### config.mk
export PLATFORM = ihp-sg13g2
export DESIGN_NAME = dm_arbiter_flat
export DESIGN_NICKNAME = d
export VERILOG_FILES = /design/src/rtl/dm_arbiter_pkg.sv /design/src/rtl/dm_arbiter_if.sv /design/src/rtl/dm_arbiter_port_mux.sv /design/src/rtl/dm_arbiter.sv /design/src/flat_wrapper.sv
export SDC_FILE = /design/constraint.sdc
export NUM_CORES = 1
export LEC_CHECK = 0
export BUFFER_PORTS_ARGS = -buffer_cell sg13g2_buf_4
export CORE_MARGIN = 35
export CORE_UTILIZATION = 41
export DETAILED_ROUTE_END_ITERATION = 7
export PLACE_DENSITY = 0.87
export SYNTH_ARGS = -nofsm -noshare
export SYNTH_HDL_FRONTEND = slang
export SYNTH_SLANG_ARGS = --single-unit
export TNS_END_PERCENT = 1
### constraint.sdc
create_clock -name clk -period 2.4 [get_ports clk]
set_input_delay 0.24 -clock clk [delete_from_list [all_inputs] [get_ports clk]]
set_output_delay 0.24 -clock clk [all_outputs]
set_load 0.01 [all_outputs]
### src/rtl/dm_arbiter_pkg.sv
// rtl/dm_arbiter_pkg.sv - shared types and constants for the dm arbiter
package dm_arbiter_pkg;

    // Owner of the data memory: CPU is the reset/park owner.
    typedef enum logic {
        DM_ARB_CPU = 1'b0,
        DM_ARB_EXT = 1'b1
    } dm_arb_state_e;

    localparam int WORD_STEP = 4;
    localparam int LEN_W     = 4;
    localparam int WAIT_W    = 8;

    // One dm access as seen at the memory port.
    typedef struct packed {
        logic [31:0] addr;
        logic [31:0] wdata;
        logic [3:0]  be;
        logic        we;
        logic        re;
    } dm_cmd_t;

endpackage

### src/rtl/dm_arbiter_if.sv
// rtl/dm_arbiter_if.sv - CPU, external master and dm signal bundle for the arbiter
interface dm_arbiter_if;

    logic        cpu_req;
    logic        cpu_we;
    logic [31:0] cpu_addr;
    logic [31:0] cpu_wdata;
    logic [3:0]  cpu_be;
    logic        cpu_stall;
    logic [31:0] cpu_rdata;

    logic        ext_req;
    logic        ext_we;
    logic [31:0] ext_addr;
    logic [31:0] ext_wdata;
    logic [3:0]  ext_be;
    logic [3:0]  ext_len;
    logic        ext_ack;
    logic        ext_last;
    logic [31:0] ext_rdata;

    logic [31:0] dm_addr;
    logic [31:0] dm_wdata;
    logic [3:0]  dm_be;
    logic        dm_we;
    logic        dm_re;
    logic [31:0] dm_rdata;

    // Arbiter side.
    modport slave (
        input  cpu_req, cpu_we, cpu_addr, cpu_wdata, cpu_be,
        output cpu_stall, cpu_rdata,
        input  ext_req, ext_we, ext_addr, ext_wdata, ext_be, ext_len,
        output ext_ack, ext_last, ext_rdata,
        output dm_addr, dm_wdata, dm_be, dm_we, dm_re,
        input  dm_rdata
    );

    // Environment side: CPU pipeline, external master and the memory.
    modport master (
        output cpu_req, cpu_we, cpu_addr, cpu_wdata, cpu_be,
        input  cpu_stall, cpu_rdata,
        output ext_req, ext_we, ext_addr, ext_wdata, ext_be, ext_len,
        input  ext_ack, ext_last, ext_rdata,
        input  dm_addr, dm_wdata, dm_be, dm_we, dm_re,
        output dm_rdata
    );

endinterface

### src/rtl/dm_arbiter_port_mux.sv
// rtl/dm_arbiter_port_mux.sv - 2:1 mux of the dm access fields selected by owner
module dm_port_mux
    import dm_arbiter_pkg::*;
(
    input  logic    sel_ext,
    input  dm_cmd_t cpu_cmd,
    input  dm_cmd_t ext_cmd,
    output dm_cmd_t dm_cmd
);

    // Pure combinational select; no state lives here.
    assign dm_cmd = sel_ext ? ext_cmd : cpu_cmd;

endmodule

### src/rtl/dm_arbiter.sv
// rtl/dm_arbiter.sv - dm owner arbiter (CPU parked, external bursts via DM_ARB_BURST_EN)
module dm_arbiter
    import dm_arbiter_pkg::*;
#(
    parameter int EXT_MAX_WAIT = 8
) (
    input  logic         clk,
    input  logic         reset,
    dm_arbiter_if.slave  bus
);

    localparam logic [WAIT_W-1:0] MAX_WAIT = WAIT_W'(EXT_MAX_WAIT);

    dm_arb_state_e     state_q, state_d;
    logic [WAIT_W-1:0] wait_cnt_q, wait_cnt_d;
    logic [31:0]       addr_q, addr_d;
    logic              we_q, we_d;
    logic              last_beat;
    logic              ext_ack;
`ifdef DM_ARB_BURST_EN
    logic [LEN_W-1:0]  beat_q, beat_d;
    logic [LEN_W-1:0]  len_q, len_d;
`else
    logic              unused_len;
    assign unused_len = ^bus.ext_len;
`endif

    dm_cmd_t cpu_cmd, ext_cmd, dm_cmd;

    // Owner register and burst bookkeeping.
    always_ff @(posedge clk or negedge reset) begin
        if (!reset) begin
            state_q    <= DM_ARB_CPU;
            wait_cnt_q <= '0;
            addr_q     <= '0;
            we_q       <= 1'b0;
`ifdef DM_ARB_BURST_EN
            beat_q     <= '0;
            len_q      <= '0;
`endif
        end else begin
            state_q    <= state_d;
            wait_cnt_q <= wait_cnt_d;
            addr_q     <= addr_d;
            we_q       <= we_d;
`ifdef DM_ARB_BURST_EN
            beat_q     <= beat_d;
            len_q      <= len_d;
`endif
        end
    end

    // Grant decision, anti-starvation counter and per-beat advance.
    always_comb begin
        state_d    = state_q;
        wait_cnt_d = wait_cnt_q;
        addr_d     = addr_q;
        we_d       = we_q;
`ifdef DM_ARB_BURST_EN
        beat_d     = beat_q;
        len_d      = len_q;
        last_beat  = (beat_q == len_q);
`else
        last_beat  = 1'b1;
`endif
        ext_ack       = 1'b0;
        bus.cpu_stall = 1'b0;

        case (state_q)
            DM_ARB_CPU: begin
                if (bus.ext_req && (!bus.cpu_req || wait_cnt_q == MAX_WAIT)) begin
                    state_d    = DM_ARB_EXT;
                    addr_d     = bus.ext_addr;
                    we_d       = bus.ext_we;
                    wait_cnt_d = '0;
`ifdef DM_ARB_BURST_EN
                    beat_d     = '0;
                    len_d      = bus.ext_len;
`endif
                end else if (!bus.ext_req) begin
                    wait_cnt_d = '0;
                end else if (bus.cpu_req && wait_cnt_q != MAX_WAIT) begin
                    wait_cnt_d = wait_cnt_q + 1'b1;
                end
            end
            DM_ARB_EXT: begin
                bus.cpu_stall = bus.cpu_req;
                wait_cnt_d    = '0;
                // A dropped request aborts the burst without performing a beat.
                ext_ack       = bus.ext_req;
                if (!bus.ext_req || last_beat) begin
                    state_d = DM_ARB_CPU;
                end
`ifdef DM_ARB_BURST_EN
                if (bus.ext_req) begin
                    addr_d = addr_q + 32'(WORD_STEP);
                    beat_d = beat_q + 1'b1;
                end
`endif
            end
            default: state_d = DM_ARB_CPU;
        endcase
    end

    assign bus.ext_ack  = ext_ack;
    assign bus.ext_last = ext_ack & last_beat;

    assign cpu_cmd = '{addr:  bus.cpu_addr,
                       wdata: bus.cpu_wdata,
                       be:    bus.cpu_be,
                       we:    bus.cpu_req & bus.cpu_we,
                       re:    bus.cpu_req & ~bus.cpu_we};

    assign ext_cmd = '{addr:  addr_q,
                       wdata: bus.ext_wdata,
                       be:    bus.ext_be,
                       we:    bus.ext_req & we_q,
                       re:    bus.ext_req & ~we_q};

    dm_port_mux u_port_mux (
        .sel_ext (state_q == DM_ARB_EXT),
        .cpu_cmd (cpu_cmd),
        .ext_cmd (ext_cmd),
        .dm_cmd  (dm_cmd)
    );

    // Strobes are held off while reset is asserted so no stray write lands.
    assign bus.dm_addr   = dm_cmd.addr;
    assign bus.dm_wdata  = dm_cmd.wdata;
    assign bus.dm_be     = dm_cmd.be;
    assign bus.dm_we     = dm_cmd.we & reset;
    assign bus.dm_re     = dm_cmd.re & reset;
    assign bus.cpu_rdata = bus.dm_rdata;
    assign bus.ext_rdata = bus.dm_rdata;

endmodule

### src/flat_wrapper.sv
// flat-port wrapper written by rule: the top's interface ports become plain ports
module dm_arbiter_flat import dm_arbiter_pkg::*;
#(
    parameter int EXT_MAX_WAIT = 8
)
  (clk, reset, bus_cpu_req, bus_cpu_we, bus_cpu_addr, bus_cpu_wdata, bus_cpu_be, bus_cpu_stall, bus_cpu_rdata, bus_ext_req, bus_ext_we, bus_ext_addr, bus_ext_wdata, bus_ext_be, bus_ext_len, bus_ext_ack, bus_ext_last, bus_ext_rdata, bus_dm_addr, bus_dm_wdata, bus_dm_be, bus_dm_we, bus_dm_re, bus_dm_rdata);
  dm_arbiter_if bus_i ();
  input  logic clk;
  input  logic reset;
  input wire logic [$bits(bus_i.cpu_req)-1:0] bus_cpu_req;
  input wire logic [$bits(bus_i.cpu_we)-1:0] bus_cpu_we;
  input wire logic [$bits(bus_i.cpu_addr)-1:0] bus_cpu_addr;
  input wire logic [$bits(bus_i.cpu_wdata)-1:0] bus_cpu_wdata;
  input wire logic [$bits(bus_i.cpu_be)-1:0] bus_cpu_be;
  output wire logic [$bits(bus_i.cpu_stall)-1:0] bus_cpu_stall;
  output wire logic [$bits(bus_i.cpu_rdata)-1:0] bus_cpu_rdata;
  input wire logic [$bits(bus_i.ext_req)-1:0] bus_ext_req;
  input wire logic [$bits(bus_i.ext_we)-1:0] bus_ext_we;
  input wire logic [$bits(bus_i.ext_addr)-1:0] bus_ext_addr;
  input wire logic [$bits(bus_i.ext_wdata)-1:0] bus_ext_wdata;
  input wire logic [$bits(bus_i.ext_be)-1:0] bus_ext_be;
  input wire logic [$bits(bus_i.ext_len)-1:0] bus_ext_len;
  output wire logic [$bits(bus_i.ext_ack)-1:0] bus_ext_ack;
  output wire logic [$bits(bus_i.ext_last)-1:0] bus_ext_last;
  output wire logic [$bits(bus_i.ext_rdata)-1:0] bus_ext_rdata;
  output wire logic [$bits(bus_i.dm_addr)-1:0] bus_dm_addr;
  output wire logic [$bits(bus_i.dm_wdata)-1:0] bus_dm_wdata;
  output wire logic [$bits(bus_i.dm_be)-1:0] bus_dm_be;
  output wire logic [$bits(bus_i.dm_we)-1:0] bus_dm_we;
  output wire logic [$bits(bus_i.dm_re)-1:0] bus_dm_re;
  input wire logic [$bits(bus_i.dm_rdata)-1:0] bus_dm_rdata;
  assign bus_i.cpu_req = bus_cpu_req;
  assign bus_i.cpu_we = bus_cpu_we;
  assign bus_i.cpu_addr = bus_cpu_addr;
  assign bus_i.cpu_wdata = bus_cpu_wdata;
  assign bus_i.cpu_be = bus_cpu_be;
  assign bus_cpu_stall = bus_i.cpu_stall;
  assign bus_cpu_rdata = bus_i.cpu_rdata;
  assign bus_i.ext_req = bus_ext_req;
  assign bus_i.ext_we = bus_ext_we;
  assign bus_i.ext_addr = bus_ext_addr;
  assign bus_i.ext_wdata = bus_ext_wdata;
  assign bus_i.ext_be = bus_ext_be;
  assign bus_i.ext_len = bus_ext_len;
  assign bus_ext_ack = bus_i.ext_ack;
  assign bus_ext_last = bus_i.ext_last;
  assign bus_ext_rdata = bus_i.ext_rdata;
  assign bus_dm_addr = bus_i.dm_addr;
  assign bus_dm_wdata = bus_i.dm_wdata;
  assign bus_dm_be = bus_i.dm_be;
  assign bus_dm_we = bus_i.dm_we;
  assign bus_dm_re = bus_i.dm_re;
  assign bus_i.dm_rdata = bus_dm_rdata;
  dm_arbiter #(.EXT_MAX_WAIT(EXT_MAX_WAIT)) u_core (.clk(clk), .reset(reset), .bus(bus_i));
endmodule
==> metrics.yaml, run 1 <==
grt:
  grt_max_degree: 9
  grt_first_pass_wirelength_um: 23800
  track_usage_pct: 7.24
  antenna_found_initial: 0
  overflow: 0
  grt_pass1_vias: 2630
setup_path:
  cp.required_ps: 2160
  crit_top_cell: "buf_1"
  critPathKind: "reg2out"
  worst_path_max_delay_cell: "buf_1"
  cp-end-kind: "primary output"
  r2r_start: "u_core.wait_cnt_q[1]$_DFF_PN0_"
  worst-endpoint-arrival_ps: 1490
  path_max_fanout: 8
  start_kind: "flip-flop"
  crit_path_cell_trace: "buf_1 > buf_1 > buf_1 > mux2_1 > buf_4"
  path_buf_inv: 4
  crit_path_start: "u_core.state_q$_DFF_PN0_"
  crit_family: "buffers and inverters"
  crit_path_max_incr_delay_ps: 250
die:
  core_mm2: 0.0116
  die_area_mm2: 0.0323
  fp.dieH_um: 180
  rows: 28
  tap_cells: 0
  die_w_um: 180
  start_util_pct: 42.6
  io_pins: 315
logic_synthesis:
  ys_top_cells_by_area: "dfrbpq_1, mux2_1, buf_1, mux2_2, buf_8"
  syn_area_mm2: 0.00493
  synth_nets: 439
  synth.yosys.seq_area_share_pct: 41.7
  synth_top_cell_by_area: "dfrbpq_1"
  ys_warn_count: 1
  avgSynthCellArea_um2: 18.9
  synth_cell_type_count: 22
  postSynthCellCount: 261
  synth-seq-cells: 42
  yosys.area.top_type_share_pct: 41.7
place:
  gp_congestion: 0.632
  io_buffers: 214
  place_hpwl_um: 16600
timing:
  drv_slew: 0
  finClkSkew_ps: 3.72
  finalSetupViolCount: 0
  clock.fmax_mhz: 578
  period_minus_slack_ps: 1730
  rsz0062_at_grt: "no"
  drv_fanout: 0
  worst_slew_pin_slew_ps: 315
  tns_ps: 0
  fin_crit_sh_pct: 72.1
  final_hold_viol_count: 0
  max-slew-margin-rel_pct: 87.5
finish:
  antenna_cells: 0
  synthToLayoutAreaGrowth_pct: 57.0
  layout-drive-gt1-share_pct: 53.0
  fillers: 531
  fin_nets: 608
hold_path:
  worst_hold_path_type: "in2reg"
  worstHoldStart: "bus_ext_addr[15]"
power:
  p_per_area_mw_per_mm2: 242
  vdd_ir_drop_max_mv: 2.83
  p_leak_nw: 321
  finalPower_w: 0.00187
route:
  drt_iter0_drc: 54
  antenna_left: 0
  avgRoutedWirePerCell_um: 41.9
  metal3_length_um: 8290
  drc_errors: 0
  vias: 2319
  drt_pass1_iterations: 4
  routed-wl-metal4_um: 262
  wirelength_um: 18200
  post_drt_via_cell_ratio: 5.34
  wl_metal2_um: 9610
clock_network:
  cts_tree: "done"
  cts-root-buf: "buf_4"
  post-cts-setup-buffers: 0
  holdBufCountCts: 0
  numCtsBuffers: 9
  cts_resized: 0
  cts_sinks: 42
  clk_pin_slew_ps: 50
  clockBufferDepth: 2
  insertion_delay_ps: 230
  cts_max_level: 3
flow_run:
  maxCapViolCount: 0
status:
  outcome: "finished clean"
placed cells by master (no fill, tap or decap):
cell      Yosys  routed
dfrbpq_1     42      42
nand3_1       2       2
mux2_1       97      97
a22oi_1       3       3
xnor2_1       3       3
nor4_2        1       1
and4_2        1       1
and2_1        2       2
mux2_2        4       4
buf_1        74      21
nor2b_1       4       4
nand3b_1      1       1
inv_1         2       8
nor3_1        3       3
nor2_1        6       6
buf_4         0     223
nand2b_1      1       1
nand2_1       4       4
and3_1        2       2
a21oi_2       1       1
xor2_1        4       4
nand4_1       1       1
logic make-up (layout without fill, tap and decap cells):
kind of cell / after synthesis / count (layout) / share of synthesized area, %
muxes: 101 / 101 / 37.3
DFF: 42 / 42 / 41.7
AOI/OAI and AO/OA: 4 / 4 / 0.954
and+or+nand+nor: 28 / 28 / 5.44
buffers and inverters: 79 / 252 / 12.5
xor gates and xnor gates: 7 / 7 / 2.06
metal layers:
layer | up-vias | part of all wire [%] | track usage [%]
Metal1 | 1214 | - | -
Metal2 | 1052 | 53 | 17.1
Metal3 | 51 | 46 | 12.1
Metal4 | 2 | 1.4 | 0.277
Metal5 | - | 0.077 | 0
flip-flops by register name (all words and copies together), names as in the netlist:
signal / flops
u_core.state_q: 1
u_core.we_q: 1
u_core.addr_q: 32
u_core.wait_cnt_q: 8
cells in the mapped netlist:
cell type,n
and2_1,2
nand2_1,4
and3_1,2
mux2_2,4
dfrbpq_1,42
nor3_1,3
nor2b_1,4
nor4_2,1
buf_1,74
and4_2,1
nand2b_1,1
nand3_1,2
nand4_1,1
xnor2_1,3
nor2_1,6
xor2_1,4
a21oi_2,1
mux2_1,97
buf_8,3
inv_1,2
nand3b_1,1
a22oi_1,3
where the power goes:
part	total (W)	internal, W	switching, W
sequential	0.00109	0.00106	0.0000349
clock	0.000307	0.000145	0.000162
combinational	0.000475	0.000326	0.000150
total	0.00187	0.00153	0.000346
cell type report:
| cell class | count | area [µm²] | area share [%] |
|---|---|---|---|
| repair buffers | 235 | 3260 | 42.1 |
| clock inverters | 6 | 32.7 | 0.422 |
| inverters | 2 | 10.9 | 0.141 |
| clock buffers | 9 | 131 | 1.69 |
| flip-flops and latches | 42 | 2060 | 26.6 |
| multi-input cells | 140 | 2260 | 29.1 |
path summary, 6_finish.rpt:
| path | to | slack (ps) | cells past startpoint |
|---|---|---|---|
| hold / removal | u_core.addr_q[15]$_DFFE_PN0P_ | 200 | 2 |
| setup / recovery | bus_dm_wdata[19] | 670 | 5 |
| min in group asynchronous | u_core.addr_q[1]$_DFFE_PN0P_ | 420 | 2 |
| max in group asynchronous | u_core.addr_q[16]$_DFFE_PN0P_ | 1480 | 4 |
| hold reg to reg | u_core.addr_q[18]$_DFFE_PN0P_ | 320 | 1 |
| setup reg to reg | u_core.addr_q[24]$_DFFE_PN0P_ | 800 | 6 |
through the flow:
stage          instances  cell area (µm²)  setup WS [ps]  utilization [%]  hold slack (ps)
6_report             434             7750            670             66.9              200
3_3_place_gp         419             7580            824             65.5              309
2_1_floorplan        261             4930           1270                -              298
3_5_place_dp         419             7580            787             65.5              311
4_1_cts              434             7750            629             66.9              188
5_1_grt              434             7750            520             66.9              171
(Power assumes the default switching activity.)
==> inputs of run 2 (changes only) <==
- CORE_UTILIZATION: 41 -> 35
- PLACE_DENSITY: 0.87 -> 0.79
- clock period: 2.4 -> 1.49 ns (I/O delays scaled with it)
==> run 2 against run 1 <==
Against the previous run: first-iteration DRC count up 1.9%; non-clock buffer count up 4; cell count increased by 0.92%; via count down 0.82%; sequential share of layout area fell by 0.20 points; wire length up 1.9%; die area up 10%; worst setup slack got worse by 510 ps; largest cell class unchanged.
==> metrics.yaml, run 2 (synthesis gave the netlist of run 1 again) <==
power:
  clkPwrFrac_pct: 15.9
  swShare_pct: 18.2
  p_leak_nw: 431
  p_per_area_mw_per_mm2: 387
  p_comb_share_pct: 25.5
  vdd_ir_drop_max_mv: 2.65
  power_frac_seq_pct: 58.5
  p_sw_w: 0.000550
  p_int_w: 0.00247
timing:
  tns_ps: 0
  period_minus_slack_ps: 1330
  fin_crit_sh_pct: 89.5
  final_hold_viol_count: 0
  rsz0062_at_grt: "no"
  drv_fanout: 0
  whs_ps: 105
  finalSetupViolCount: 0
  drv_slew: 0
  max-slew-margin-rel_pct: 87.9
  finClkSkew_ps: 4.54
  clock.fmax_mhz: 750
  worst_slew_pin_slew_ps: 303
clock_network:
  insertion_delay_ps: 230
  cts-root-buf: "buf_4"
  post-cts-setup-buffers: 0
  cts_max_level: 3
  cts_sinks: 42
  numCtsBuffers: 9
  cts_tree: "done"
  clockBufferDepth: 2
  clk_pin_slew_ps: 40
  holdBufCountCts: 0
  cts_resized: 0
flow_run:
  maxCapViolCount: 0
place:
  io_buffers: 214
  gp_congestion: 0.627
  place_hpwl_um: 16900
  placed_cell_area_mm2: 0.00764
grt:
  overflow: 0
  antenna_found_initial: 0
  grt_pass1_vias: 2600
  track_usage_pct: 6.70
  grt_max_degree: 9
  grt_first_pass_wirelength_um: 24700
setup_path:
  path_max_fanout: 8
  path_buf_inv: 3
  start_kind: "flip-flop"
  r2r_setup_slack_ps: 170
  cp.required_ps: 1340
  cp-end-kind: "primary output"
  critPathKind: "reg2out"
  worst-endpoint-arrival_ps: 1180
  r2r_end: "u_core.addr_q[13]$_DFFE_PN0P_"
  r2r_start: "u_core.wait_cnt_q[1]$_DFF_PN0_"
  worst_path_max_delay_cell: "dfrbpq_1"
  crit_family: "buffers and inverters"
  crit_path_cell_trace: "buf_2 > buf_1 > mux2_1 > buf_4"
  ff2ff_path_depth: 6
  crit_path_max_incr_delay_ps: 250
finish:
  top_regs: "u_core.addr_q x32, u_core.wait_cnt_q x8"
  fin_nets: 612
  largest-register: "u_core.addr_q"
  layout-drive-gt1-share_pct: 53.9
  synthToLayoutAreaGrowth_pct: 58.3
  mostFrequentLayoutCells: "buf_4, mux2_1, dfrbpq_1"
  antenna_cells: 0
  ff_latch_area_mm2: 0.00206
  fin_util_pct: 58.1
  multi_input_area_mm2: 0.00226
  largest_reg_flops: 32
  postLayoutCellArea_mm2: 0.00781
  fillers: 689
  final_common_cell: "buf_4"
die:
  die_w_um: 189
  start_util_pct: 36.7
  io_pins: 315
  tap_cells: 0
  fp.dieH_um: 189
  core_mm2: 0.0134
  die_area_mm2: 0.0356
  rows: 30
route:
  vias: 2300
  avgRoutedWirePerCell_um: 42.3
  drt_pass1_iterations: 4
  wirelength_um: 18500
  routed-wl-metal4_um: 366
  post_drt_via_cell_ratio: 5.25
  wl_metal2_um: 7380
  metal3_length_um: 10800
  antenna_left: 0
  drc_errors: 0
  drt_iter0_drc: 55
hold_path:
  worst_hold_path_type: "in2async"
status:
  outcome: "finished clean"
-- run 2: changes by cell type in the layout (fill, tap and decap cells not counted) --
cell   change
buf_4      +1
buf_2      +4
buf_1      -2
buf_8      +1
-- run 2: area by class of cell --
type                    instances  area share [%]
clock buffers                   9            1.67
inverters                       2           0.139
multi-input cells             140            28.9
flip-flops and latches         42            26.4
repair buffers                239            42.5
clock inverters                 6           0.418
-- run 2: worst max-delay path by stage --
stage | cells past startpoint | end | slack, ps | startpoint
3_3_place_gp | 6 | u_core.addr_q[18]$_DFFE_PN0P_ | 190 | u_core.wait_cnt_q[1]$_DFF_PN0_
6_report | 4 | bus_dm_wdata[28] | 160 | u_core.state_q$_DFF_PN0_
4_1_cts | 4 | bus_dm_wdata[31] | 110 | u_core.state_q$_DFF_PN0_
5_1_grt | 4 | bus_dm_wdata[31] | 40 | u_core.state_q$_DFF_PN0_
3_5_place_dp | 6 | u_core.addr_q[14]$_DFFE_PN0P_ | 180 | u_core.wait_cnt_q[1]$_DFF_PN0_
2_1_floorplan | 5 | u_core.addr_q[10]$_DFFE_PN0P_ | 360 | u_core.wait_cnt_q[1]$_DFF_PN0_
-- run 2: metrics by stage --
stage	setup WS [ps]	power, W	cells
4_1_cts	107	0.00305	438
5_1_grt	36.3	0.00314	438
6_report	156	0.00302	438
2_1_floorplan	357	0.00212	261
3_3_place_gp	188	0.00255	423
3_5_place_dp	183	0.00257	423
-- run 2: power by group through the flow --
| stage | combinational, W | clock (W) | sequential (W) |
|---|---|---|---|
| 2_1_floorplan | 0.000367 | 0 | 0.00176 |
| 3_3_place_gp | 0.000766 | 0 | 0.00179 |
| 3_5_place_dp | 0.000783 | 0 | 0.00178 |
| 4_1_cts | 0.000784 | 0.000496 | 0.00177 |
| 5_1_grt | 0.000823 | 0.000532 | 0.00178 |
| 6_report | 0.000771 | 0.000480 | 0.00177 |
-- run 2: metal layers --
metal | up-vias | part of all wire, % | track usage, %
Metal4 | 2 | 2.0 | 0.580
Metal3 | 64 | 58 | 13.9
Metal2 | 1009 | 40 | 12.1
Metal5 | - | 0.032 | 0
Metal1 | 1225 | - | -
